This design was run with a modified .lib file in place of the original IHP SG13G2 PDK's. Gate delays, capacitances and power were changed (see the excerpt below), so these are not the results of the original IHP SG13G2. The PDK's .lef, .gds and wire RC files are unchanged.

<file path="config.mk">
export PLATFORM = ihp-sg13g2
export DESIGN_NAME = gpio_avmm_slave
export DESIGN_NICKNAME = d
export VERILOG_FILES = /design/src/rtl/gpio_avmm_slave.sv
export SDC_FILE = /design/constraint.sdc
export NUM_CORES = 1
export LEC_CHECK = 0
export BUFFER_PORTS_ARGS = -buffer_cell sg13g2_buf_2
export CORE_AREA = 20 20 155 158
export CTS_BUF_LIST = sg13g2_buf_2
export DETAILED_ROUTE_END_ITERATION = 10
export DIE_AREA = 0 0 175 178
export GPL_TIMING_DRIVEN = 0
export LIB_FILES = /design/modified/sg13g2_stdcell_typ_1p20V_25C.lib
export PLACE_DENSITY = 0.62
export RECOVER_POWER = 25
export SYNTH_ARGS = -nofsm -noshare
export SYNTH_HDL_FRONTEND = slang
export SYNTH_SLANG_ARGS = --single-unit
</file>
<file path="constraint.sdc">
create_clock -name clk_clk -period 1.5 [get_ports clk_clk]
set_clock_uncertainty 0.15 [all_clocks]
set_input_delay 0.075 -clock clk_clk [delete_from_list [all_inputs] [get_ports clk_clk]]
set_output_delay 0.075 -clock clk_clk [all_outputs]
set_load 0.02 [all_outputs]
</file>
<file path="src/rtl/gpio_avmm_slave.sv">
// GPIO peripheral on an Avalon-MM responder port: output/direction registers, synchronised
// inputs with rising-edge capture, write-1-to-clear pending bits and a masked level interrupt.
module gpio_avmm_slave #(
  parameter int GPIO_W = 8
) (
  input  logic              clk_clk,
  input  logic              reset_reset_n,
  input  logic [2:0]        avs_address,
  input  logic              avs_read,
  input  logic              avs_write,
  input  logic [31:0]       avs_writedata,
  output logic [31:0]       avs_readdata,
  output logic              avs_readdatavalid,
  input  logic [GPIO_W-1:0] gpio_gpi,
  output logic [GPIO_W-1:0] gpio_gpo,
  output logic [GPIO_W-1:0] gpio_gpd,
  output logic              irq
);

  typedef enum logic [2:0] {
    ADDR_GPI     = 3'd0,
    ADDR_GPO     = 3'd1,
    ADDR_GPD     = 3'd2,
    ADDR_IRQ_EN  = 3'd3,
    ADDR_PEND    = 3'd4,
    ADDR_GPO_SET = 3'd5,
    ADDR_GPO_CLR = 3'd6,
    ADDR_RSVD    = 3'd7
  } reg_addr_e;

  reg_addr_e        addr;
  logic [GPIO_W-1:0] wd;
  logic [GPIO_W-1:0] gpo, gpd, irq_en, pend;
  logic [GPIO_W-1:0] s1, s2, s3;
  logic [GPIO_W-1:0] rise, w1c_mask, gpo_next;
  logic [1:0]        prime_cnt;
  logic              primed;
  logic [31:0]       rd_value;
  logic              do_read;
  logic              unused_wd;

  assign addr      = reg_addr_e'(avs_address);
  assign wd        = avs_writedata[GPIO_W-1:0];
  assign unused_wd = ^avs_writedata;

  // A simultaneous write wins; the read is dropped and produces no readdatavalid.
  assign do_read = avs_read & ~avs_write;

  // The counter keeps the first edge after reset from looking like a rise for pads held high.
  assign primed = (prime_cnt == 2'd3);
  assign rise   = s2 & ~s3 & {GPIO_W{primed}};

  // NOTE: every signal driven here gets a default first so no path leaves it unassigned,
  // which would otherwise infer a latch.
  always_comb begin
    gpo_next = gpo;
    w1c_mask = '0;
    if (avs_write) begin
      case (addr)
        ADDR_GPO:     gpo_next = wd;
        ADDR_GPO_SET: gpo_next = gpo | wd;
        ADDR_GPO_CLR: gpo_next = gpo & ~wd;
        ADDR_PEND:    w1c_mask = wd;
        default:      gpo_next = gpo;
      endcase
    end
  end

  always_comb begin
    rd_value = '0;
    case (addr)
      ADDR_GPI:    rd_value[GPIO_W-1:0] = s2;
      ADDR_GPO:    rd_value[GPIO_W-1:0] = gpo;
      ADDR_GPD:    rd_value[GPIO_W-1:0] = gpd;
      ADDR_IRQ_EN: rd_value[GPIO_W-1:0] = irq_en;
      ADDR_PEND:   rd_value[GPIO_W-1:0] = pend;
      default:     rd_value = '0;
    endcase
  end

  // NOTE: state is updated with non-blocking assignments so every register samples
  // pre-edge values, independent of statement order.
  always_ff @(posedge clk_clk or negedge reset_reset_n) begin
    if (!reset_reset_n) begin
      s1        <= '0;
      s2        <= '0;
      s3        <= '0;
      prime_cnt <= '0;
    end else begin
      s1 <= gpio_gpi;
      s2 <= s1;
      s3 <= s2;
      if (!primed) prime_cnt <= prime_cnt + 2'd1;
    end
  end

  always_ff @(posedge clk_clk or negedge reset_reset_n) begin
    if (!reset_reset_n) begin
      gpo    <= '0;
      gpd    <= '0;
      irq_en <= '0;
      pend   <= '0;
    end else begin
      gpo  <= gpo_next;
      pend <= (pend & ~w1c_mask) | rise;
      if (avs_write && addr == ADDR_GPD)    gpd    <= wd;
      if (avs_write && addr == ADDR_IRQ_EN) irq_en <= wd;
    end
  end

  always_ff @(posedge clk_clk or negedge reset_reset_n) begin
    if (!reset_reset_n) begin
      avs_readdata      <= '0;
      avs_readdatavalid <= 1'b0;
    end else begin
      avs_readdatavalid <= do_read;
      if (do_read) avs_readdata <= rd_value;
    end
  end

  assign gpio_gpo = gpo;
  assign gpio_gpd = gpd;
  assign irq      = |(pend & irq_en);

endmodule

</file>
<file path="ihp-sg13g2_excerpts/config.mk">
# From ihp-sg13g2/config.mk (excerpt)
# The design's config.mk overrides what is set with ?=.
export DONT_USE_CELLS += \
sg13g2_lgcp_1 \
sg13g2_sighold \
sg13g2_slgcp_1 \
sg13g2_dfrbp_2
export CORE_MARGIN ?= 17.5
export PLACE_DENSITY ?= 0.65
export MIN_ROUTING_LAYER    ?= Metal2
export MAX_ROUTING_LAYER    ?= Metal5
</file>
<file path="ihp-sg13g2_excerpts/tech.lef">
# From ihp-sg13g2/lef/sg13g2_tech.lef (excerpt)
LAYER Metal2
  TYPE ROUTING ;
  DIRECTION VERTICAL ;
  PITCH 0.48 ;
  WIDTH 0.20 ;
END Metal2
LAYER Metal3
  TYPE ROUTING ;
  DIRECTION HORIZONTAL ;
  PITCH 0.42 ;
  WIDTH 0.20 ;
END Metal3
LAYER Metal4
  TYPE ROUTING ;
  DIRECTION VERTICAL ;
  PITCH 0.48 ;
  WIDTH 0.20 ;
END Metal4
LAYER Metal5
  TYPE ROUTING ;
  DIRECTION HORIZONTAL ;
  PITCH 0.42 ;
  WIDTH 0.20 ;
END Metal5
# From ihp-sg13g2/lef/sg13g2_stdcell.lef (excerpt)
SITE CoreSite
  CLASS CORE ;
  SIZE 0.48 BY 3.78 ;
END CoreSite
</file>
<file path="ihp-sg13g2_excerpts/setRC.tcl">
# From ihp-sg13g2/setRC.tcl (excerpt)
# kohm/um and pF/um, for estimates until the routed wires are extracted.
set_layer_rc -layer Metal2 -resistance 2.53519E-03 -capacitance 1.69121E-04
set_layer_rc -layer Metal3 -resistance 1.54329E-03 -capacitance 1.82832E-04
set_layer_rc -layer Metal4 -resistance 6.31424E-04 -capacitance 1.66454E-04
set_layer_rc -layer Metal5 -resistance 6.84051E-04 -capacitance 8.57431E-05
set_wire_rc -signal -resistance 2.07259E-03 -capacitance 1.73072E-04
set_wire_rc -clock -resistance 2.48603E-03 -capacitance 1.44812E-04
</file>
<file path="ihp-sg13g2_excerpts/modified/cells.lib">
/* Modified .lib (not the original IHP SG13G2 values) */
/* An excerpt, not the whole library; the values are the modified ones that the flow read. Cells:
   for some kinds of gate, the type with the most total area after synthesis (run 1). It also covers
   part of the worst setup path after synthesis (run 1). Some of that path's arcs have their delay
   table, with only the index points near the path's slews and loads. Of an arc's conditions, only
   those that set its delay on the path are kept. The other tables are samples, cut to their first
   index points. Other cells, attributes and tables are omitted. */
/* /design/modified/sg13g2_stdcell_typ_1p20V_25C.lib (modified) */
library (sg13g2_stdcell_typ_1p20V_25C) {
  delay_model : table_lookup;
  capacitive_load_unit (1,pf);
  leakage_power_unit : "1pW";
  time_unit : "1ns";
  voltage_unit : "1V";
  input_threshold_pct_fall : 50;
  input_threshold_pct_rise : 50;
  nom_voltage : 1.2;
  output_threshold_pct_fall : 50;
  output_threshold_pct_rise : 50;
  slew_lower_threshold_pct_fall : 20;
  slew_lower_threshold_pct_rise : 20;
  slew_upper_threshold_pct_fall : 80;
  slew_upper_threshold_pct_rise : 80;
  power_lut_template (POWER_7x7ds1) {
    variable_1 : input_transition_time;
    variable_2 : total_output_net_capacitance;
  }
  lu_table_template (TIMING_DELAY_7x7ds1) {
    variable_1 : input_net_transition;
    variable_2 : total_output_net_capacitance;
  }
  power_lut_template (passive_POWER_7x1ds1) {
    variable_1 : input_transition_time;
  }
  cell (sg13g2_a21oi_1) {
    area : 9.072;
    cell_leakage_power : 58.3833;
    pin (Y) {
      direction : "output";
      function : "!((A1*A2)+B1)";
      max_capacitance : 0.3;
      timing () {
        related_pin : "A1";
        timing_sense : negative_unate;
        timing_type : combinational;
        cell_rise (TIMING_DELAY_7x7ds1) {
          index_1 ("0.0186, 0.0966");
          index_2 ("0.001, 0.0234, 0.039");
          values ( \
            "0.0731799, 0.278777, 0.419228", \
            "0.113331, 0.329413, 0.470526" \
          );
        }
      }
    }
    pin (A1) {
      direction : "input";
      capacitance : 0.00313448;
    }
    pin (A2) {
      direction : "input";
      capacitance : 0.00317147;
    }
    pin (B1) {
      direction : "input";
      capacitance : 0.00299342;
    }
  }
  cell (sg13g2_and2_1) {
    area : 9.072;
    cell_leakage_power : 86.6943;
    pin (X) {
      direction : "output";
      function : "(A*B)";
      max_capacitance : 0.3;
    }
    pin (A) {
      direction : "input";
      capacitance : 0.0022883;
    }
    pin (B) {
      direction : "input";
      capacitance : 0.00228251;
    }
  }
  cell (sg13g2_and3_1) {
    area : 12.7008;
    pin (X) {
      direction : "output";
      function : "(A*B*C)";
      max_capacitance : 0.3;
      timing () {
        related_pin : "C";
        timing_sense : positive_unate;
        timing_type : combinational;
        cell_rise (TIMING_DELAY_7x7ds1) {
          index_1 ("0.0966, 0.174");
          index_2 ("0.001, 0.0234");
          values ( \
            "0.1782, 0.280815", \
            "0.206252, 0.310835" \
          );
        }
      }
    }
    pin (A) {
      direction : "input";
      capacitance : 0.00228215;
    }
    pin (B) {
      direction : "input";
      capacitance : 0.00226297;
    }
    pin (C) {
      direction : "input";
      capacitance : 0.00227023;
    }
  }
  cell (sg13g2_buf_1) {
    area : 7.2576;
    cell_leakage_power : 67.2934;
    pin (X) {
      direction : "output";
      function : "A";
      max_capacitance : 0.3;
    }
    pin (A) {
      direction : "input";
      capacitance : 0.00233129;
    }
  }
  cell (sg13g2_buf_8) {
    area : 23.5872;
    pin (X) {
      direction : "output";
      function : "A";
      max_capacitance : 2.4;
      timing () {
        related_pin : "A";
        timing_sense : positive_unate;
        timing_type : combinational;
        cell_rise (TIMING_DELAY_7x7ds1) {
          index_1 ("0.0186, 0.0966");
          index_2 ("0.001, 0.1872, 0.312");
          values ( \
            "0.0798947, 0.184057, 0.246787", \
            "0.13396, 0.239804, 0.302321" \
          );
        }
      }
    }
    pin (A) {
      direction : "input";
      capacitance : 0.00882275;
    }
  }
  cell (sg13g2_dfrbpq_1) {
    area : 48.9888;
    cell_leakage_power : 316.52;
    pin (Q) {
      direction : "output";
      function : "IQ";
      max_capacitance : 0.3;
      timing () {
        related_pin : "CLK";
        timing_sense : non_unate;
        timing_type : rising_edge;
        cell_rise (TIMING_DELAY_7x7ds1) {
          index_1 ("0.0186, 0.0966");
          index_2 ("0.001, 0.0234, 0.039");
          values ( \
            "0.192264, 0.272514, 0.325793", \
            "0.238476, 0.319433, 0.372855" \
          );
        }
      }
    }
    pin (CLK) {
      direction : "input";
      capacitance : 0.0025758;
      internal_power () {
        rise_power (passive_POWER_7x1ds1) {
          index_1 ("0.0186, 0.0966");
          values ( \
            "0.0113782, 0.0109803" \
          );
        }
      }
    }
    pin (D) {
      direction : "input";
      capacitance : 0.00132025;
    }
    pin (RESET_B) {
      direction : "input";
      capacitance : 0.00473059;
    }
    ff (IQ,IQN) {
      clear : "RESET_B'";
      clocked_on : "CLK";
      next_state : "D";
    }
  }
  cell (sg13g2_inv_1) {
    area : 5.4432;
    cell_leakage_power : 45.9923;
    pin (Y) {
      direction : "output";
      function : "!(A)";
      max_capacitance : 0.3;
      timing () {
        related_pin : "A";
        timing_sense : negative_unate;
        timing_type : combinational;
        cell_rise (TIMING_DELAY_7x7ds1) {
          index_1 ("0.0186, 0.0966");
          index_2 ("0.001, 0.0234, 0.039");
          values ( \
            "0.034343, 0.141778, 0.213989", \
            "0.0665218, 0.212723, 0.287811" \
          );
        }
      }
    }
    pin (A) {
      direction : "input";
      capacitance : 0.00344094;
    }
  }
  cell (sg13g2_mux2_1) {
    area : 18.144;
    cell_leakage_power : 162.584;
    pin (X) {
      direction : "output";
      function : "(!S*A0)+(S*A1)";
      max_capacitance : 0.3;
      timing () {
        related_pin : "S";
        timing_sense : negative_unate;
        timing_type : combinational;
        when : "(A0 * !A1)";
        cell_fall (TIMING_DELAY_7x7ds1) {
          index_1 ("0.0186, 0.0966, 0.174");
          index_2 ("0.001, 0.0234");
          values ( \
            "0.137221, 0.202637", \
            "0.170272, 0.235617", \
            "0.191333, 0.256561" \
          );
        }
      }
      internal_power () {
        related_pin : "S";
        rise_power (POWER_7x7ds1) {
          index_1 ("0.0186, 0.0966, 0.174");
          index_2 ("0.001, 0.0234");
          values ( \
            "0.0110737, 0.011538", \
            "0.0109622, 0.011403", \
            "0.0109242, 0.0112786" \
          );
        }
      }
    }
    pin (A0) {
      direction : "input";
      capacitance : 0.00305861;
    }
    pin (A1) {
      direction : "input";
      capacitance : 0.00317307;
    }
    pin (S) {
      direction : "input";
      capacitance : 0.00555534;
    }
  }
  cell (sg13g2_nand2b_1) {
    area : 9.072;
    cell_leakage_power : 59.1643;
    pin (Y) {
      direction : "output";
      function : "!(!A_N*B)";
      max_capacitance : 0.3;
      timing () {
        related_pin : "A_N";
        timing_sense : positive_unate;
        timing_type : combinational;
        cell_rise (TIMING_DELAY_7x7ds1) {
          index_1 ("0.0186, 0.0966");
          index_2 ("0.001, 0.0234, 0.039");
          values ( \
            "0.0833438, 0.188101, 0.257734", \
            "0.136706, 0.242376, 0.312309" \
          );
        }
      }
    }
    pin (A_N) {
      direction : "input";
      capacitance : 0.00192827;
    }
    pin (B) {
      direction : "input";
      capacitance : 0.00260182;
    }
  }
  cell (sg13g2_nor2_1) {
    area : 7.2576;
    cell_leakage_power : 56.388;
    pin (Y) {
      direction : "output";
      function : "!(A+B)";
      max_capacitance : 0.3;
    }
    pin (A) {
      direction : "input";
      capacitance : 0.00383126;
    }
    pin (B) {
      direction : "input";
      capacitance : 0.00367802;
    }
  }
  cell (sg13g2_nor2b_2) {
    area : 12.7008;
    pin (Y) {
      direction : "output";
      function : "!(A+!B_N)";
      max_capacitance : 0.6;
      timing () {
        related_pin : "B_N";
        timing_sense : positive_unate;
        timing_type : combinational;
        cell_rise (TIMING_DELAY_7x7ds1) {
          index_1 ("0.0186, 0.0966");
          index_2 ("0.001, 0.0468");
          values ( \
            "0.0989822, 0.269617", \
            "0.146896, 0.31768" \
          );
        }
      }
    }
    pin (A) {
      direction : "input";
      capacitance : 0.00714628;
    }
    pin (B_N) {
      direction : "input";
      capacitance : 0.00337739;
    }
  }
  cell (sg13g2_o21ai_1) {
    area : 9.072;
    cell_leakage_power : 73.4512;
    pin (Y) {
      direction : "output";
      function : "!((A1+A2)*B1)";
      max_capacitance : 0.3;
      timing () {
        related_pin : "A1";
        timing_sense : negative_unate;
        timing_type : combinational;
        cell_rise (TIMING_DELAY_7x7ds1) {
          index_1 ("0.0186, 0.0966");
          index_2 ("0.001, 0.0234, 0.039");
          values ( \
            "0.110957, 0.371221, 0.549433", \
            "0.158278, 0.425013, 0.603696" \
          );
        }
      }
      internal_power () {
        related_pin : "B1";
        rise_power (POWER_7x7ds1) {
          index_1 ("0.0186, 0.0966");
          index_2 ("0.001, 0.0234, 0.039");
          values ( \
            "0.00177792, 0.00231708, 0.00230907", \
            "0.00161691, 0.00206929, 0.0021102" \
          );
        }
      }
    }
    pin (A1) {
      direction : "input";
      capacitance : 0.00293325;
    }
    pin (A2) {
      direction : "input";
      capacitance : 0.00290632;
    }
    pin (B1) {
      direction : "input";
      capacitance : 0.00279238;
    }
  }
  cell (sg13g2_or2_1) {
    area : 9.072;
    cell_leakage_power : 62.0433;
    pin (X) {
      direction : "output";
      function : "(A+B)";
      max_capacitance : 0.3;
      timing () {
        related_pin : "A";
        timing_sense : positive_unate;
        timing_type : combinational;
        cell_rise (TIMING_DELAY_7x7ds1) {
          index_1 ("0.0186, 0.0966");
          index_2 ("0.001, 0.0234");
          values ( \
            "0.064258, 0.139469", \
            "0.106625, 0.182432" \
          );
        }
      }
    }
    pin (A) {
      direction : "input";
      capacitance : 0.0025675;
    }
    pin (B) {
      direction : "input";
      capacitance : 0.002389;
    }
  }
  cell (sg13g2_tielo) {
    area : 7.2576;
    cell_leakage_power : 39.9151;
    pin (L_LO) {
      direction : "output";
      function : "0";
    }
  }
}
</file>
The following results are with the modified .lib, not the original.
# The excerpt's cells in the synthesized netlist (run 1)
# lib_cell n area_um2
set synth_cells_by_type {}
lappend synth_cells_by_type {dfrbpq_1 67 3282.2}
lappend synth_cells_by_type {mux2_1 26 471.7}
lappend synth_cells_by_type {o21ai_1 29 263.1}
lappend synth_cells_by_type {a21oi_1 23 208.7}
lappend synth_cells_by_type {buf_1 24 174.2}
lappend synth_cells_by_type {nand2b_1 13 117.9}
lappend synth_cells_by_type {inv_1 19 103.4}
lappend synth_cells_by_type {buf_8 3 70.8}
lappend synth_cells_by_type {nor2_1 4 29.0}
lappend synth_cells_by_type {and2_1 3 27.2}
lappend synth_cells_by_type {and3_1 2 25.4}
lappend synth_cells_by_type {nor2b_2 2 25.4}
lappend synth_cells_by_type {or2_1 1 9.1}
lappend synth_cells_by_type {tielo 1 7.3}
lappend synth_cells_by_type {{other types (11)} 46 545.6}
lappend synth_cells_by_type {{all cells} 263 5361.0}

# Cell delays on the worst setup path before layout (run 1)
# Ideal clock, no wire load.
dict set report synth_path_start {
  path_type {input to register}
  port_arrival_ns 0.0750
}
# lib_cell pins edges in_slew_ns fanout output_load_pF cell_delay_ns
set synth_path_arcs {}
lappend synth_path_arcs {buf_16 A->X rise->rise 0.0000 10 0.0364 0.0772}
lappend synth_path_arcs {nor2b_2 B_N->Y rise->rise 0.0317 5 0.0143 0.1566}
lappend synth_path_arcs {and3_1 C->X rise->rise 0.0972 1 0.0090 0.2149}
lappend synth_path_arcs {buf_8 A->X rise->rise 0.0748 8 0.0448 0.1437}
lappend synth_path_arcs {mux2_1 S->X rise->fall 0.0541 1 0.0013 0.1532}
dict set report synth_path_end {
  arrival_time_ns 0.8207
  t_required_ns 1.2004
  setup_slack_ns 0.3798
}

The following results are with the modified .lib, not the original.
==> report_table.html, run 1 <==
<table>
<tr><th>Metric</th><th>Value</th></tr>
<tr><th colspan="2">Route</th></tr>
<tr><td>Antenna-violating nets left</td><td>0</td></tr>
<tr><td>Metal4 wire len</td><td>374 um</td></tr>
<tr><td>Routed Metal2 length</td><td>6347 um</td></tr>
<tr><td>Post-route DRC</td><td>0</td></tr>
<tr><td>Number of vias after detailed routing</td><td>2363</td></tr>
<tr><td>Routed wirelength normalized by instance count</td><td>29.33 um</td></tr>
<tr><td>Post-detailed-route via-to-cell ratio</td><td>5.680</td></tr>
<tr><td>Total detailed-routing wirelength</td><td>12200 um</td></tr>
<tr><td>Iter 0 DRT Violations</td><td>118</td></tr>
<tr><td>1st-pass router iterations</td><td>4</td></tr>
<tr><td>DR WL Metal3</td><td>5477 um</td></tr>
<tr><th colspan="2">STA</th></tr>
<tr><td>Setup TNS</td><td>-3404 ps</td></tr>
<tr><td>Final hold slack</td><td>18.40 ps</td></tr>
<tr><td>F_max</td><td>523.4 MHz</td></tr>
<tr><td>Setup repair after global routing missed its margin</td><td>true</td></tr>
<tr><td>Slew at the pin closest to its max-slew limit</td><td>342.7 ps</td></tr>
<tr><td>Final count of hold timing violations</td><td>0</td></tr>
<tr><td>Final number of max-transition violations</td><td>0</td></tr>
<tr><td>Max-slew headroom at the worst pin</td><td>0.8633</td></tr>
<tr><td>Clock period minus final worst setup slack</td><td>1911 ps</td></tr>
<tr><td>Setup slack of the critical path after layout</td><td>-410.6 ps</td></tr>
<tr><td>Crit share post-route</td><td>1.274</td></tr>
<tr><td>Number of max-fanout violations in the final report</td><td>1</td></tr>
<tr><td>Total of endpoints with negative setup slack in the final report</td><td>16</td></tr>
<tr><th colspan="2">Layout</th></tr>
<tr><td>Share of the core filled with cells</td><td>0.3880</td></tr>
<tr><td>Footprint of the multi-input gates</td><td>1577 um2</td></tr>
<tr><td>Final Non-Filler Cells</td><td>416</td></tr>
<tr><td>Area of all placed cells without fillers</td><td>6898 um2</td></tr>
<tr><td>Top library cells by usage in the layout, fill and taps aside</td><td>84 x sg13g2_buf_2, 61 x sg13g2_dfrbpq_1, 45 x sg13g2_buf_1</td></tr>
<tr><td>Area growth syn-to-layout</td><td>28.66%</td></tr>
<tr><td>Sequential cell area in the final layout</td><td>3293 um2</td></tr>
<tr><td>Most common cell after layout, fill and taps aside</td><td>sg13g2_buf_2</td></tr>
<tr><td>Number of filler instances in the final layout</td><td>1102</td></tr>
<tr><td>Diode count</td><td>0</td></tr>
<tr><td>Layout cell share with drive strength beyond 1</td><td>0.2500</td></tr>
<tr><td>NumNets Final</td><td>452</td></tr>
<tr><th colspan="2">Floorplanning</th></tr>
<tr><td>Initial Utilization</td><td>0.3015</td></tr>
<tr><td>Number of rows in the core area</td><td>35</td></tr>
<tr><td>Number of primary I/O pins</td><td>97</td></tr>
<tr><td>Horizontal extent of the die</td><td>175 um</td></tr>
<tr><td>Number of well taps</td><td>0</td></tr>
<tr><td>Overall die height</td><td>178 um</td></tr>
<tr><td>Die Outline Area</td><td>31150 um2</td></tr>
<tr><td>Core region area</td><td>17780 um2</td></tr>
<tr><th colspan="2">Synthesis</th></tr>
<tr><td>Number of instances in the synthesized netlist</td><td>263</td></tr>
<tr><td>Synthesized cell area</td><td>5362 um2</td></tr>
<tr><td>Average footprint of a synthesized cell</td><td>20.39 um2</td></tr>
<tr><td>Synth area leaders</td><td>sg13g2_dfrbpq_1 61%, sg13g2_mux2_1 8.8%, sg13g2_o21ai_1 4.9%, sg13g2_a21oi_1 3.9%, sg13g2_buf_1 3.2%</td></tr>
<tr><td>Largest area contributor in the netlist</td><td>sg13g2_dfrbpq_1</td></tr>
<tr><td>Total number of yosys warnings</td><td>1</td></tr>
<tr><td>Synthesized flop and latch total</td><td>67</td></tr>
<tr><td>Sequential share of the synthesized area</td><td>0.6122</td></tr>
<tr><td>Count of distinct cell types in the synthesized netlist</td><td>25</td></tr>
<tr><td>Area share of the leading cell type in the synthesized netlist</td><td>0.6122</td></tr>
<tr><th colspan="2">Clock tree</th></tr>
<tr><td>Cell chosen for the clock root</td><td>sg13g2_buf_2</td></tr>
<tr><td>TritonCTS clock tree</td><td>built</td></tr>
<tr><td>Sinks on the clock net</td><td>67</td></tr>
<tr><td>CTS Buf Count</td><td>17</td></tr>
<tr><td>Deepest level of the CTS H-tree</td><td>4</td></tr>
<tr><td>Clock transition at the registers of the reported paths</td><td>90 ps</td></tr>
<tr><td>Worst-skew pair later-pin latency</td><td>490 ps</td></tr>
<tr><td>Maximum buffer depth of the clock tree</td><td>2</td></tr>
<tr><th colspan="2">Critical path</th></tr>
<tr><td>Destination of the worst register-to-register timing path</td><td>avs_readdata[5]$_DFFE_PN0P_</td></tr>
<tr><td>Cell count of the worst reg-to-reg path</td><td>4</td></tr>
<tr><td>Type of destination of the critical path</td><td>flop</td></tr>
<tr><td>Reg2reg setup slack</td><td>330 ps</td></tr>
<tr><td>Worst path slowest cell</td><td>sg13g2_dlygate4sd3_1</td></tr>
<tr><td>Kind of start point of the critical path</td><td>input pin</td></tr>
<tr><td>Highest cell delay on the worst timing path</td><td>620 ps</td></tr>
<tr><td>Cell-by-cell listing of the critical path</td><td>buf_2 &gt; dlygate4sd3_1 &gt; nor2_1 &gt; and2_1 &gt; buf_2 &gt; buf_1 &gt; a221oi_1 &gt; a22oi_1</td></tr>
<tr><td>Source of the critical timing path</td><td>avs_address[2]</td></tr>
<tr><td>Worst setup path class</td><td>in2reg</td></tr>
<tr><td>Top fanout value on the critical path</td><td>8</td></tr>
<tr><td>Critical path arrival</td><td>2060 ps</td></tr>
<tr><td>Worst path required time</td><td>1650 ps</td></tr>
<tr><td>Library cell appearing most often on the critical path</td><td>sg13g2_buf_2</td></tr>
<tr><td>Origin of the critical flop-to-flop path</td><td>irq_en[5]$_DFFE_PN0P_</td></tr>
<tr><th colspan="2">Global route</th></tr>
<tr><td>Global-route wire length before repair</td><td>18060 um</td></tr>
<tr><td>Sum of overflow across all layers after global routing</td><td>0</td></tr>
<tr><td>Number of global-route vias before repair</td><td>2459</td></tr>
<tr><td>Pin count of the biggest net entering global routing</td><td>17</td></tr>
<tr><td>Antenna violations before repair</td><td>0</td></tr>
<tr><td>All-layer global routing usage</td><td>0.05417</td></tr>
<tr><th colspan="2">Placement</th></tr>
<tr><td>Detailed Place HPWL</td><td>9166 um</td></tr>
<tr><td>Total placed cells including tap cells</td><td>354</td></tr>
<tr><td>Post-place instance area</td><td>6109 um2</td></tr>
<tr><td>GP Congestion</td><td>0.5085</td></tr>
<tr><td>Port buffer count</td><td>48</td></tr>
<tr><td>Dpl ws</td><td>-656.7 ps</td></tr>
<tr><th colspan="2">Power</th></tr>
<tr><td>Cell Pwr Density</td><td>586.9 nW/um2</td></tr>
<tr><td>Post-route total power</td><td>4.049 mW</td></tr>
<tr><td>Largest voltage drop on the vdd net</td><td>8.423 mV</td></tr>
<tr><td>Static Leakage</td><td>492.8 nW</td></tr>
<tr><th colspan="2">Status</th></tr>
<tr><td>Outcome</td><td>finished, violations left</td></tr>
<tr><td>Violations in the final reports</td><td>fanout limit, setup timing</td></tr>
<tr><th colspan="2">Min path</th></tr>
<tr><td>Min-Delay Path Class</td><td>in2reg</td></tr>
<tr><td>Cell depth of the worst min-delay path</td><td>4</td></tr>
<tr><td>Hold endpoint</td><td>avs_readdata[6]$_DFFE_PN0P_</td></tr>
<tr><td>Hold path startpoint</td><td>avs_address[1]</td></tr>
<tr><th colspan="2">Job</th></tr>
<tr><td>Number of max-cap violations</td><td>0</td></tr>
</table>
how the worst max path moves through the flow:
stage / end / slack [ps] / cells after the start
3_5_place_dp: avs_readdata[5]$_DFFE_PN0P_ / -660 / 8
3_3_place_gp: gpio_gpo[5]$_DFFE_PN0P_ / -230 / 1
2_1_floorplan: irq_en[0]$_DFFE_PN0P_ / 380 / 5
5_1_grt: irq / -390 / 3
6_report: avs_readdata[1]$_DFFE_PN0P_ / -410 / 8
4_1_cts: irq / -260 / 3
synthesized netlist by cell type, drive strengths merged:
library cell,instances
nand4,2
nor2b,3
inv,19
mux4,1
dfrbpq,67
nand3,2
and2,4
a22oi,15
and3,2
mux2,26
a221oi,4
buf,37
nand2b,13
or2,1
nand2,10
a21oi,23
tielo,1
o21ai,29
nor2,4
logic make-up (layout without fill, tap and decap cells):
logic type             Yosys count  count (layout)  share of synthesized area
AOI/OAI and AO/OA               71              71                     0.1292
other                            1              24                   0.001354
and+or+nand+nor                 41              41                    0.06837
muxes                           27              27                    0.09510
buffers and inverters           56             186                    0.09375
DFF                             67              67                     0.6122
layer usage:
metal | vias to the layer above | GRT usage | share of wire
Metal4 | 0 | 0 | 0.031
Metal1 | 1212 | - | -
Metal5 | - | 0 | 0
Metal3 | 59 | 0.08732 | 0.45
Metal2 | 1092 | 0.1353 | 0.52
repair_timing:
item                                    4_1_cts  5_1_grt
endpoints found under the hold margin        45        6
pin swaps                                     3        1
resized for setup                             7        3
hold buffers                                 25        5
setup buffers                                 3        0
endpoints found under the setup margin        6       13
sequential cells by signal, indices dropped and copies added (netlist names):
| register | cells |
|---|---|
| avs_readdatavalid | 1 |
| s2 | 8 |
| avs_readdata | 8 |
| pend | 8 |
| gpio_gpo | 8 |
| irq_en | 8 |
| prime_cnt | 2 |
| s3 | 8 |
| s1 | 8 |
| gpio_gpd | 8 |
worst max-delay path, delay by kind of cell:
| kind | cells | cell delay, ps |
|---|---|---|
| AND/OR/NAND/NOR | 2 | 410 |
| AO/OA/AOI/OAI | 2 | 410 |
| buffers and inverters | 4 | 1170 |
final cells by class:
cell class / instances / share of cell area
inverter: 19 / 0.01499
tie: 24 / 0.02525
buffer: 37 / 0.05786
multi-input combinational: 139 / 0.2286
clock buffer: 30 / 0.03945
timing repair buffer: 100 / 0.1565
sequential: 67 / 0.4774
where the power goes:
group / total [mW] / switching (mW) / internal [mW]
Combinational: 0.567 / 0.304 / 0.263
Sequential: 2.75 / 0.0926 / 2.66
Clock: 0.732 / 0.405 / 0.327
Total: 4.05 / 0.802 / 3.25
Note: power is estimated with default switching activity, not from simulation.
==> inputs of run 2 (changes only) <==
--- a/config.mk
+++ b/config.mk
@@ -7,12 +7,12 @@
 export LEC_CHECK = 0
 export BUFFER_PORTS_ARGS = -buffer_cell sg13g2_buf_2
 export CORE_AREA = 20 20 155 158
-export CTS_BUF_LIST = sg13g2_buf_2
+export CTS_BUF_LIST = sg13g2_buf_4 sg13g2_buf_8
 export DETAILED_ROUTE_END_ITERATION = 10
 export DIE_AREA = 0 0 175 178
 export GPL_TIMING_DRIVEN = 0
 export LIB_FILES = /design/modified/sg13g2_stdcell_typ_1p20V_25C.lib
-export PLACE_DENSITY = 0.62
+export PLACE_DENSITY_LB_ADDON = 0.3
 export RECOVER_POWER = 25
 export SYNTH_ARGS = -nofsm -noshare
 export SYNTH_HDL_FRONTEND = slang
The following results are with the modified .lib, not the original.
==> run 2 against run 1 <==
Against the previous run: the flow finishes with violations (hold timing, fanout limit, setup timing); sequential cell count stayed put; critical endpoint unchanged; sequential share of layout area is 0.60 points lower; total power is 13% higher; first-iteration DRC count is 16% lower; critical path depth stayed put; highest routed layer is now Metal5; maximum frequency is 7.8% higher; combinational power is 0.9% lower; core utilization is 0.54 points higher; via count is 0.93% lower.
==> report_table.html, run 2 (same netlist as run 1, synthesis figures left out) <==
<table>
<tr><th>Metric</th><th>Value</th></tr>
<tr><th colspan="2">Status</th></tr>
<tr><td>Outcome</td><td>finished, violations left</td></tr>
<tr><td>Violations in the final reports</td><td>hold timing, fanout limit, setup timing</td></tr>
<tr><th colspan="2">Layout</th></tr>
<tr><td>Footprint of the multi-input gates</td><td>1569 um2</td></tr>
<tr><td>Area of all placed cells without fillers</td><td>6995 um2</td></tr>
<tr><td>Area growth syn-to-layout</td><td>30.46%</td></tr>
<tr><td>Sequential cell area in the final layout</td><td>3297 um2</td></tr>
<tr><td>Top library cells by usage in the layout, fill and taps aside</td><td>59 x sg13g2_dfrbpq_1, 54 x sg13g2_buf_2, 46 x sg13g2_buf_1</td></tr>
<tr><td>Most common cell after layout, fill and taps aside</td><td>sg13g2_dfrbpq_1</td></tr>
<tr><td>NumNets Final</td><td>447</td></tr>
<tr><td>Diode count</td><td>0</td></tr>
<tr><td>Number of filler instances in the final layout</td><td>1118</td></tr>
<tr><td>Layout cell share with drive strength beyond 1</td><td>0.2214</td></tr>
<tr><th colspan="2">Critical path</th></tr>
<tr><td>Kind of start point of the critical path</td><td>input pin</td></tr>
<tr><td>Source of the critical timing path</td><td>avs_address[2]</td></tr>
<tr><td>Worst setup path class</td><td>in2reg</td></tr>
<tr><td>Highest cell delay on the worst timing path</td><td>610 ps</td></tr>
<tr><td>Type of destination of the critical path</td><td>flop</td></tr>
<tr><td>Top fanout value on the critical path</td><td>8</td></tr>
<tr><td>Worst path slowest cell</td><td>sg13g2_dlygate4sd3_1</td></tr>
<tr><td>Worst path required time</td><td>1670 ps</td></tr>
<tr><td>Reg2reg setup slack</td><td>160 ps</td></tr>
<tr><td>Library cell appearing most often on the critical path</td><td>sg13g2_buf_2</td></tr>
<tr><td>Critical path arrival</td><td>1950 ps</td></tr>
<tr><td>Cell-by-cell listing of the critical path</td><td>buf_2 &gt; dlygate4sd3_1 &gt; nor2_1 &gt; and2_1 &gt; buf_2 &gt; buf_2 &gt; a221oi_1 &gt; a22oi_1</td></tr>
<tr><td>Origin of the critical flop-to-flop path</td><td>prime_cnt[0]$_DFFE_PN0N_</td></tr>
<tr><th colspan="2">STA</th></tr>
<tr><td>Final count of hold timing violations</td><td>2</td></tr>
<tr><td>Crit share post-route</td><td>1.182</td></tr>
<tr><td>Final number of max-transition violations</td><td>0</td></tr>
<tr><td>Setup TNS</td><td>-1712 ps</td></tr>
<tr><td>Max-slew headroom at the worst pin</td><td>0.8022</td></tr>
<tr><td>Slew at the pin closest to its max-slew limit</td><td>496.1 ps</td></tr>
<tr><td>Total of endpoints with negative setup slack in the final report</td><td>9</td></tr>
<tr><td>Final hold slack</td><td>-20.17 ps</td></tr>
<tr><td>F_max</td><td>564.2 MHz</td></tr>
<tr><td>Number of max-fanout violations in the final report</td><td>1</td></tr>
<tr><td>Setup slack of the critical path after layout</td><td>-272.5 ps</td></tr>
<tr><td>Clock period minus final worst setup slack</td><td>1773 ps</td></tr>
<tr><td>Setup repair after global routing missed its margin</td><td>true</td></tr>
<tr><th colspan="2">Floorplanning</th></tr>
<tr><td>Die Outline Area</td><td>31150 um2</td></tr>
<tr><td>Number of rows in the core area</td><td>35</td></tr>
<tr><td>Horizontal extent of the die</td><td>175 um</td></tr>
<tr><td>Number of primary I/O pins</td><td>97</td></tr>
<tr><td>Initial Utilization</td><td>0.3015</td></tr>
<tr><td>Core region area</td><td>17780 um2</td></tr>
<tr><td>Overall die height</td><td>178 um</td></tr>
<tr><td>Number of well taps</td><td>0</td></tr>
<tr><th colspan="2">Placement</th></tr>
<tr><td>Detailed Place HPWL</td><td>9342 um</td></tr>
<tr><td>Dpl ws</td><td>-684.8 ps</td></tr>
<tr><td>GP Congestion</td><td>0.5332</td></tr>
<tr><td>Post-place instance area</td><td>6095 um2</td></tr>
<tr><td>Port buffer count</td><td>48</td></tr>
<tr><th colspan="2">Global route</th></tr>
<tr><td>Number of global-route vias before repair</td><td>2492</td></tr>
<tr><td>Antenna violations before repair</td><td>0</td></tr>
<tr><td>Sum of overflow across all layers after global routing</td><td>0</td></tr>
<tr><td>Global-route wire length before repair</td><td>18220 um</td></tr>
<tr><td>Pin count of the biggest net entering global routing</td><td>17</td></tr>
<tr><td>All-layer global routing usage</td><td>0.05487</td></tr>
<tr><th colspan="2">Power</th></tr>
<tr><td>Share of total power in the clock network</td><td>0.273</td></tr>
<tr><td>Cell internal pwr</td><td>3.662 mW</td></tr>
<tr><td>Combinational power share</td><td>0.123</td></tr>
<tr><td>Share of power burned in registers</td><td>0.605</td></tr>
<tr><td>Net Switching</td><td>0.9146 mW</td></tr>
<tr><td>Post-route total power</td><td>4.577 mW</td></tr>
<tr><td>Sw Ratio</td><td>0.1998</td></tr>
<tr><td>Cell Pwr Density</td><td>654.4 nW/um2</td></tr>
<tr><td>Largest voltage drop on the vdd net</td><td>5.625 mV</td></tr>
<tr><td>Static Leakage</td><td>488.0 nW</td></tr>
<tr><th colspan="2">Clock tree</th></tr>
<tr><td>Deepest level of the CTS H-tree</td><td>4</td></tr>
<tr><td>Sinks on the clock net</td><td>67</td></tr>
<tr><td>TritonCTS clock tree</td><td>built</td></tr>
<tr><td>Worst-skew pair later-pin latency</td><td>510 ps</td></tr>
<tr><td>Maximum buffer depth of the clock tree</td><td>2</td></tr>
<tr><td>Clock transition at the registers of the reported paths</td><td>50 ps</td></tr>
<tr><td>CTS Buf Count</td><td>17</td></tr>
<tr><td>Cell chosen for the clock root</td><td>sg13g2_buf_4</td></tr>
<tr><th colspan="2">Route</th></tr>
<tr><td>Post-route DRC</td><td>0</td></tr>
<tr><td>Number of vias after detailed routing</td><td>2341</td></tr>
<tr><td>Routed wirelength normalized by instance count</td><td>30.16 um</td></tr>
<tr><td>Total detailed-routing wirelength</td><td>12400 um</td></tr>
<tr><td>Post-detailed-route via-to-cell ratio</td><td>5.696</td></tr>
<tr><td>1st-pass router iterations</td><td>4</td></tr>
<tr><td>Iter 0 DRT Violations</td><td>99</td></tr>
<tr><td>Antenna-violating nets left</td><td>0</td></tr>
<tr><th colspan="2">Min path</th></tr>
<tr><td>Min-Delay Path Class</td><td>in2reg</td></tr>
<tr><td>Hold path startpoint</td><td>avs_address[1]</td></tr>
<tr><th colspan="2">Job</th></tr>
<tr><td>Number of max-cap violations</td><td>0</td></tr>
</table>
[run 2: changes by cell type in the layout (fill, tap and decap cells not counted), moves of 2 or more]
cell / change
sg13g2_buf_2: -30
sg13g2_buf_8: +16
sg13g2_inv_1: +13
sg13g2_dlygate4sd3_1: -6
sg13g2_dfrbpq_1: -2
sg13g2_dfrbpq_2: +2
[run 2: critical path: cells and delay by family]
family | cells | cell delay, ps
simple gates | 2 | 370
compound gates | 2 | 360
buf+inv | 4 | 1130
[run 2: layout make-up]
class | instances | area share
plain buffers | 37 | 0.05707
repair buffers | 95 | 0.1414
clock inverters | 13 | 0.01012
tie cells | 24 | 0.02490
clock buffers | 17 | 0.05603
flip-flops and latches | 67 | 0.4713
inverters | 19 | 0.01479
multi-input cells | 139 | 0.2244
[run 2: path summary, 6_finish.rpt]
check / to / cells past startpoint
max: avs_readdata[1]$_DFFE_PN0P_ / 8
min: avs_readdata[5]$_DFFE_PN0P_ / 4
max reg2reg: pend[3]$_DFF_PN0_ / 2
min reg2reg: s2[5]$_DFF_PN0_ / 0
max in group asynchronous: s3[3]$_DFF_PN0_ / 4
min in group asynchronous: irq_en[5]$_DFFE_PN0P_ / 2
[run 2: metal layers]
metal | part of all wire | wire (um) | vias up | GRT usage
Metal2 | 0.51 | 6315 | 1071 | 0.1312
Metal1 | - | - | 1210 | -
Metal4 | 0.018 | 218 | 2 | 0.0002952
Metal3 | 0.47 | 5856 | 58 | 0.09264
Metal5 | 0.00040 | 5 | - | 0
[run 2: what timing repair did]
action,in CTS,in global routing
endpoints found under the setup margin,8,2
gates resized for setup,6,5
pin swaps,3,2
setup buffers,3,3
hold buffers,22,1
endpoints found under the hold margin,46,3
[run 2: power by group through the flow]
stage	logic, mW	registers (mW)	clock network [mW]
2_1_floorplan	0.248	2.84	0
3_3_place_gp	0.502	2.80	0
3_5_place_dp	0.521	2.80	0
4_1_cts	0.561	2.76	1.28
5_1_grt	0.619	2.78	1.35
6_report	0.562	2.77	1.25
[run 2: stage by stage]
step	std cells	util
after floorplan	286	-
after global placement	334	0.3354
after detailed placement	352	0.3428
after CTS	407	0.3908
after global routing	411	0.3934
final	411	0.3934
==> inputs of run 3 (changes only) <==
--- a/config.mk
+++ b/config.mk
@@ -7,12 +7,11 @@
 export LEC_CHECK = 0
 export BUFFER_PORTS_ARGS = -buffer_cell sg13g2_buf_2
 export CORE_AREA = 20 20 155 158
-export CTS_BUF_LIST = sg13g2_buf_4 sg13g2_buf_8
 export DETAILED_ROUTE_END_ITERATION = 10
 export DIE_AREA = 0 0 175 178
 export GPL_TIMING_DRIVEN = 0
 export LIB_FILES = /design/modified/sg13g2_stdcell_typ_1p20V_25C.lib
-export PLACE_DENSITY_LB_ADDON = 0.3
+export PLACE_DENSITY = 0.58
 export RECOVER_POWER = 25
 export SYNTH_ARGS = -nofsm -noshare
 export SYNTH_HDL_FRONTEND = slang
The following results are with the modified .lib, not the original.
==> run 3 against run 2 <==
Against the previous run: the run still ends with hold timing, fanout limit, setup timing unresolved; die area unchanged; critical path type is now reg2out; wire length fell by 2.3%; maximum frequency up 4.9%; sequential cell count unchanged; non-clock buffer count grew 5; via count shrank 2.3%; final cell count is 1.2% higher.
==> report_table.html, run 3 (same netlist as run 1, synthesis figures left out) <==
<table>
<tr><th>Metric</th><th>Value</th></tr>
<tr><th colspan="2">Floorplanning</th></tr>
<tr><td>Initial Utilization</td><td>0.3015</td></tr>
<tr><td>Core region area</td><td>17780 um2</td></tr>
<tr><td>Number of primary I/O pins</td><td>97</td></tr>
<tr><td>Number of rows in the core area</td><td>35</td></tr>
<tr><td>Die Outline Area</td><td>31150 um2</td></tr>
<tr><td>Number of well taps</td><td>0</td></tr>
<tr><td>Overall die height</td><td>178 um</td></tr>
<tr><td>Horizontal extent of the die</td><td>175 um</td></tr>
<tr><th colspan="2">Power</th></tr>
<tr><td>Cell Pwr Density</td><td>659.0 nW/um2</td></tr>
<tr><td>Post-route total power</td><td>4.679 mW</td></tr>
<tr><td>Largest voltage drop on the vdd net</td><td>5.368 mV</td></tr>
<tr><td>Static Leakage</td><td>483.9 nW</td></tr>
<tr><th colspan="2">Global route</th></tr>
<tr><td>Global-route wire length before repair</td><td>18070 um</td></tr>
<tr><td>Pin count of the biggest net entering global routing</td><td>17</td></tr>
<tr><td>Antenna violations before repair</td><td>0</td></tr>
<tr><td>Number of global-route vias before repair</td><td>2457</td></tr>
<tr><td>All-layer global routing usage</td><td>0.05446</td></tr>
<tr><td>Sum of overflow across all layers after global routing</td><td>0</td></tr>
<tr><th colspan="2">Placement</th></tr>
<tr><td>Port buffer count</td><td>48</td></tr>
<tr><td>GP Congestion</td><td>0.5255</td></tr>
<tr><td>Detailed Place HPWL</td><td>9117 um</td></tr>
<tr><th colspan="2">STA</th></tr>
<tr><td>Number of max-fanout violations in the final report</td><td>1</td></tr>
<tr><td>F_max</td><td>591.6 MHz</td></tr>
<tr><td>Crit share post-route</td><td>1.127</td></tr>
<tr><td>Max-slew headroom at the worst pin</td><td>0.8721</td></tr>
<tr><td>Clock period minus final worst setup slack</td><td>1690 ps</td></tr>
<tr><td>Final number of max-transition violations</td><td>0</td></tr>
<tr><td>Final hold slack</td><td>-38.83 ps</td></tr>
<tr><td>Final count of hold timing violations</td><td>1</td></tr>
<tr><td>Setup slack of the critical path after layout</td><td>-190.3 ps</td></tr>
<tr><td>Slew at the pin closest to its max-slew limit</td><td>320.7 ps</td></tr>
<tr><td>Total of endpoints with negative setup slack in the final report</td><td>1</td></tr>
<tr><td>Setup repair after global routing missed its margin</td><td>true</td></tr>
<tr><th colspan="2">Clock tree</th></tr>
<tr><td>Clock transition at the registers of the reported paths</td><td>50 ps</td></tr>
<tr><td>TritonCTS clock tree</td><td>built</td></tr>
<tr><td>Maximum buffer depth of the clock tree</td><td>2</td></tr>
<tr><td>CTS Buf Count</td><td>17</td></tr>
<tr><td>Cell chosen for the clock root</td><td>sg13g2_buf_4</td></tr>
<tr><td>Worst-skew pair later-pin latency</td><td>510 ps</td></tr>
<tr><td>Sinks on the clock net</td><td>67</td></tr>
<tr><td>Deepest level of the CTS H-tree</td><td>4</td></tr>
<tr><th colspan="2">Status</th></tr>
<tr><td>Violations in the final reports</td><td>hold timing, fanout limit, setup timing</td></tr>
<tr><td>Outcome</td><td>finished, violations left</td></tr>
<tr><th colspan="2">Layout</th></tr>
<tr><td>Diode count</td><td>0</td></tr>
<tr><td>NumNets Final</td><td>452</td></tr>
<tr><td>Layout cell share with drive strength beyond 1</td><td>0.2644</td></tr>
<tr><td>Sequential cell area in the final layout</td><td>3306 um2</td></tr>
<tr><td>Most common cell after layout, fill and taps aside</td><td>sg13g2_buf_2</td></tr>
<tr><td>Top library cells by usage in the layout, fill and taps aside</td><td>68 x sg13g2_buf_2, 54 x sg13g2_dfrbpq_1, 49 x sg13g2_buf_1</td></tr>
<tr><td>Number of filler instances in the final layout</td><td>1122</td></tr>
<tr><td>Footprint of the multi-input gates</td><td>1577 um2</td></tr>
<tr><td>Area growth syn-to-layout</td><td>32.42%</td></tr>
<tr><th colspan="2">Route</th></tr>
<tr><td>Total detailed-routing wirelength</td><td>12120 um</td></tr>
<tr><td>Post-route DRC</td><td>0</td></tr>
<tr><td>1st-pass router iterations</td><td>4</td></tr>
<tr><td>Number of vias after detailed routing</td><td>2287</td></tr>
<tr><td>Post-detailed-route via-to-cell ratio</td><td>5.498</td></tr>
<tr><td>Antenna-violating nets left</td><td>0</td></tr>
<tr><td>Iter 0 DRT Violations</td><td>102</td></tr>
<tr><td>Routed wirelength normalized by instance count</td><td>29.13 um</td></tr>
<tr><th colspan="2">Min path</th></tr>
<tr><td>Hold endpoint</td><td>avs_readdata[5]$_DFFE_PN0P_</td></tr>
<tr><td>Cell depth of the worst min-delay path</td><td>4</td></tr>
<tr><td>Min-Delay Path Class</td><td>in2reg</td></tr>
<tr><td>Hold path startpoint</td><td>avs_address[1]</td></tr>
<tr><th colspan="2">Critical path</th></tr>
<tr><td>Type of destination of the critical path</td><td>primary output</td></tr>
<tr><td>Cell count of the worst reg-to-reg path</td><td>4</td></tr>
<tr><td>Reg2reg setup slack</td><td>300 ps</td></tr>
<tr><td>Highest cell delay on the worst timing path</td><td>300 ps</td></tr>
<tr><td>Top fanout value on the critical path</td><td>3</td></tr>
<tr><td>Origin of the critical flop-to-flop path</td><td>irq_en[3]$_DFFE_PN0P_</td></tr>
<tr><td>Cell-by-cell listing of the critical path</td><td>a22oi_1 &gt; nand4_1 &gt; buf_2</td></tr>
<tr><td>Critical path arrival</td><td>1470 ps</td></tr>
<tr><td>Worst path required time</td><td>1270 ps</td></tr>
<tr><td>Kind of start point of the critical path</td><td>flop</td></tr>
<tr><td>Worst path slowest cell</td><td>sg13g2_nand4_1</td></tr>
<tr><td>Destination of the worst register-to-register timing path</td><td>avs_readdata[3]$_DFFE_PN0P_</td></tr>
<tr><td>Worst setup path class</td><td>reg2out</td></tr>
<tr><th colspan="2">Job</th></tr>
<tr><td>Number of max-cap violations</td><td>0</td></tr>
</table>
[run 3: worst max path at each step]
stage                                from                     endpoint  slack [ps]
floorplan                  avs_address[1]        irq_en[0]$_DFFE_PN0P_         380
global placement            reset_reset_n              s3[5]$_DFF_PN0_        -230
detailed placement         avs_address[0]  avs_readdata[4]$_DFFE_PN0P_        -660
CTS                     pend[6]$_DFF_PN0_                          irq        -220
global route        irq_en[1]$_DFFE_PN0P_                          irq        -300
finish              irq_en[2]$_DFFE_PN0P_                          irq        -190
[run 3: repair_timing]
| action | CTS | global route |
|---|---|---|
| hold buffers | 26 | 1 |
| endpoints found under the setup margin | 8 | 24 |
| gates resized for setup | 6 | 14 |
| hold endpoints to repair | 46 | 3 |
| pin swaps | 3 | 5 |
| setup buffers | 3 | 4 |
[run 3: critical path, delay by kind of cell, from the launching register on]
family | cells | cell delay, ps
flip-flops | 1 | 240
buffers and inverters | 1 | 240
AO/OA/AOI/OAI | 1 | 170
AND/OR/NAND/NOR | 1 | 300
[run 3: power breakdown]
| group | total [mW] | internal [mW] | switching (mW) |
|---|---|---|---|
| combinational | 0.564 | 0.262 | 0.302 |
| clock | 1.34 | 0.836 | 0.507 |
| sequential | 2.77 | 2.68 | 0.0875 |
[run 3: cell type report]
| type | count | share of cell area |
|---|---|---|
| Multi-Input combinational cell | 139 | 0.2221 |
| Clock buffer | 30 | 0.07181 |
| Tie cell | 24 | 0.02453 |
| Buffer | 37 | 0.05290 |
| Sequential cell | 67 | 0.4656 |
| Timing Repair Buffer | 100 | 0.1485 |
| Inverter | 19 | 0.01457 |
[run 3: per-layer routing]
layer   wire length, um  global-route usage  vias to the layer above
Metal5                0                   0                        -
Metal4              373                   0                        0
Metal3             5568             0.08887                       48
Metal2             6174              0.1346                     1026
Metal1                -                   -                     1213
[run 3: through the flow]
step | cell area (um2) | cells | TNS, ps | setup slack (ps) | util
2_1_floorplan | 5528 | 286 | 0 | 379.8 | -
3_3_place_gp | 5964 | 334 | -14890 | -233.2 | 0.3354
3_5_place_dp | 6102 | 353 | -11810 | -655.2 | 0.3432
4_1_cts | 7069 | 412 | -266.3 | -225.0 | 0.3976
5_1_grt | 7100 | 416 | -958.2 | -295.1 | 0.3993
6_report | 7100 | 416 | -190.3 | -190.3 | 0.3993
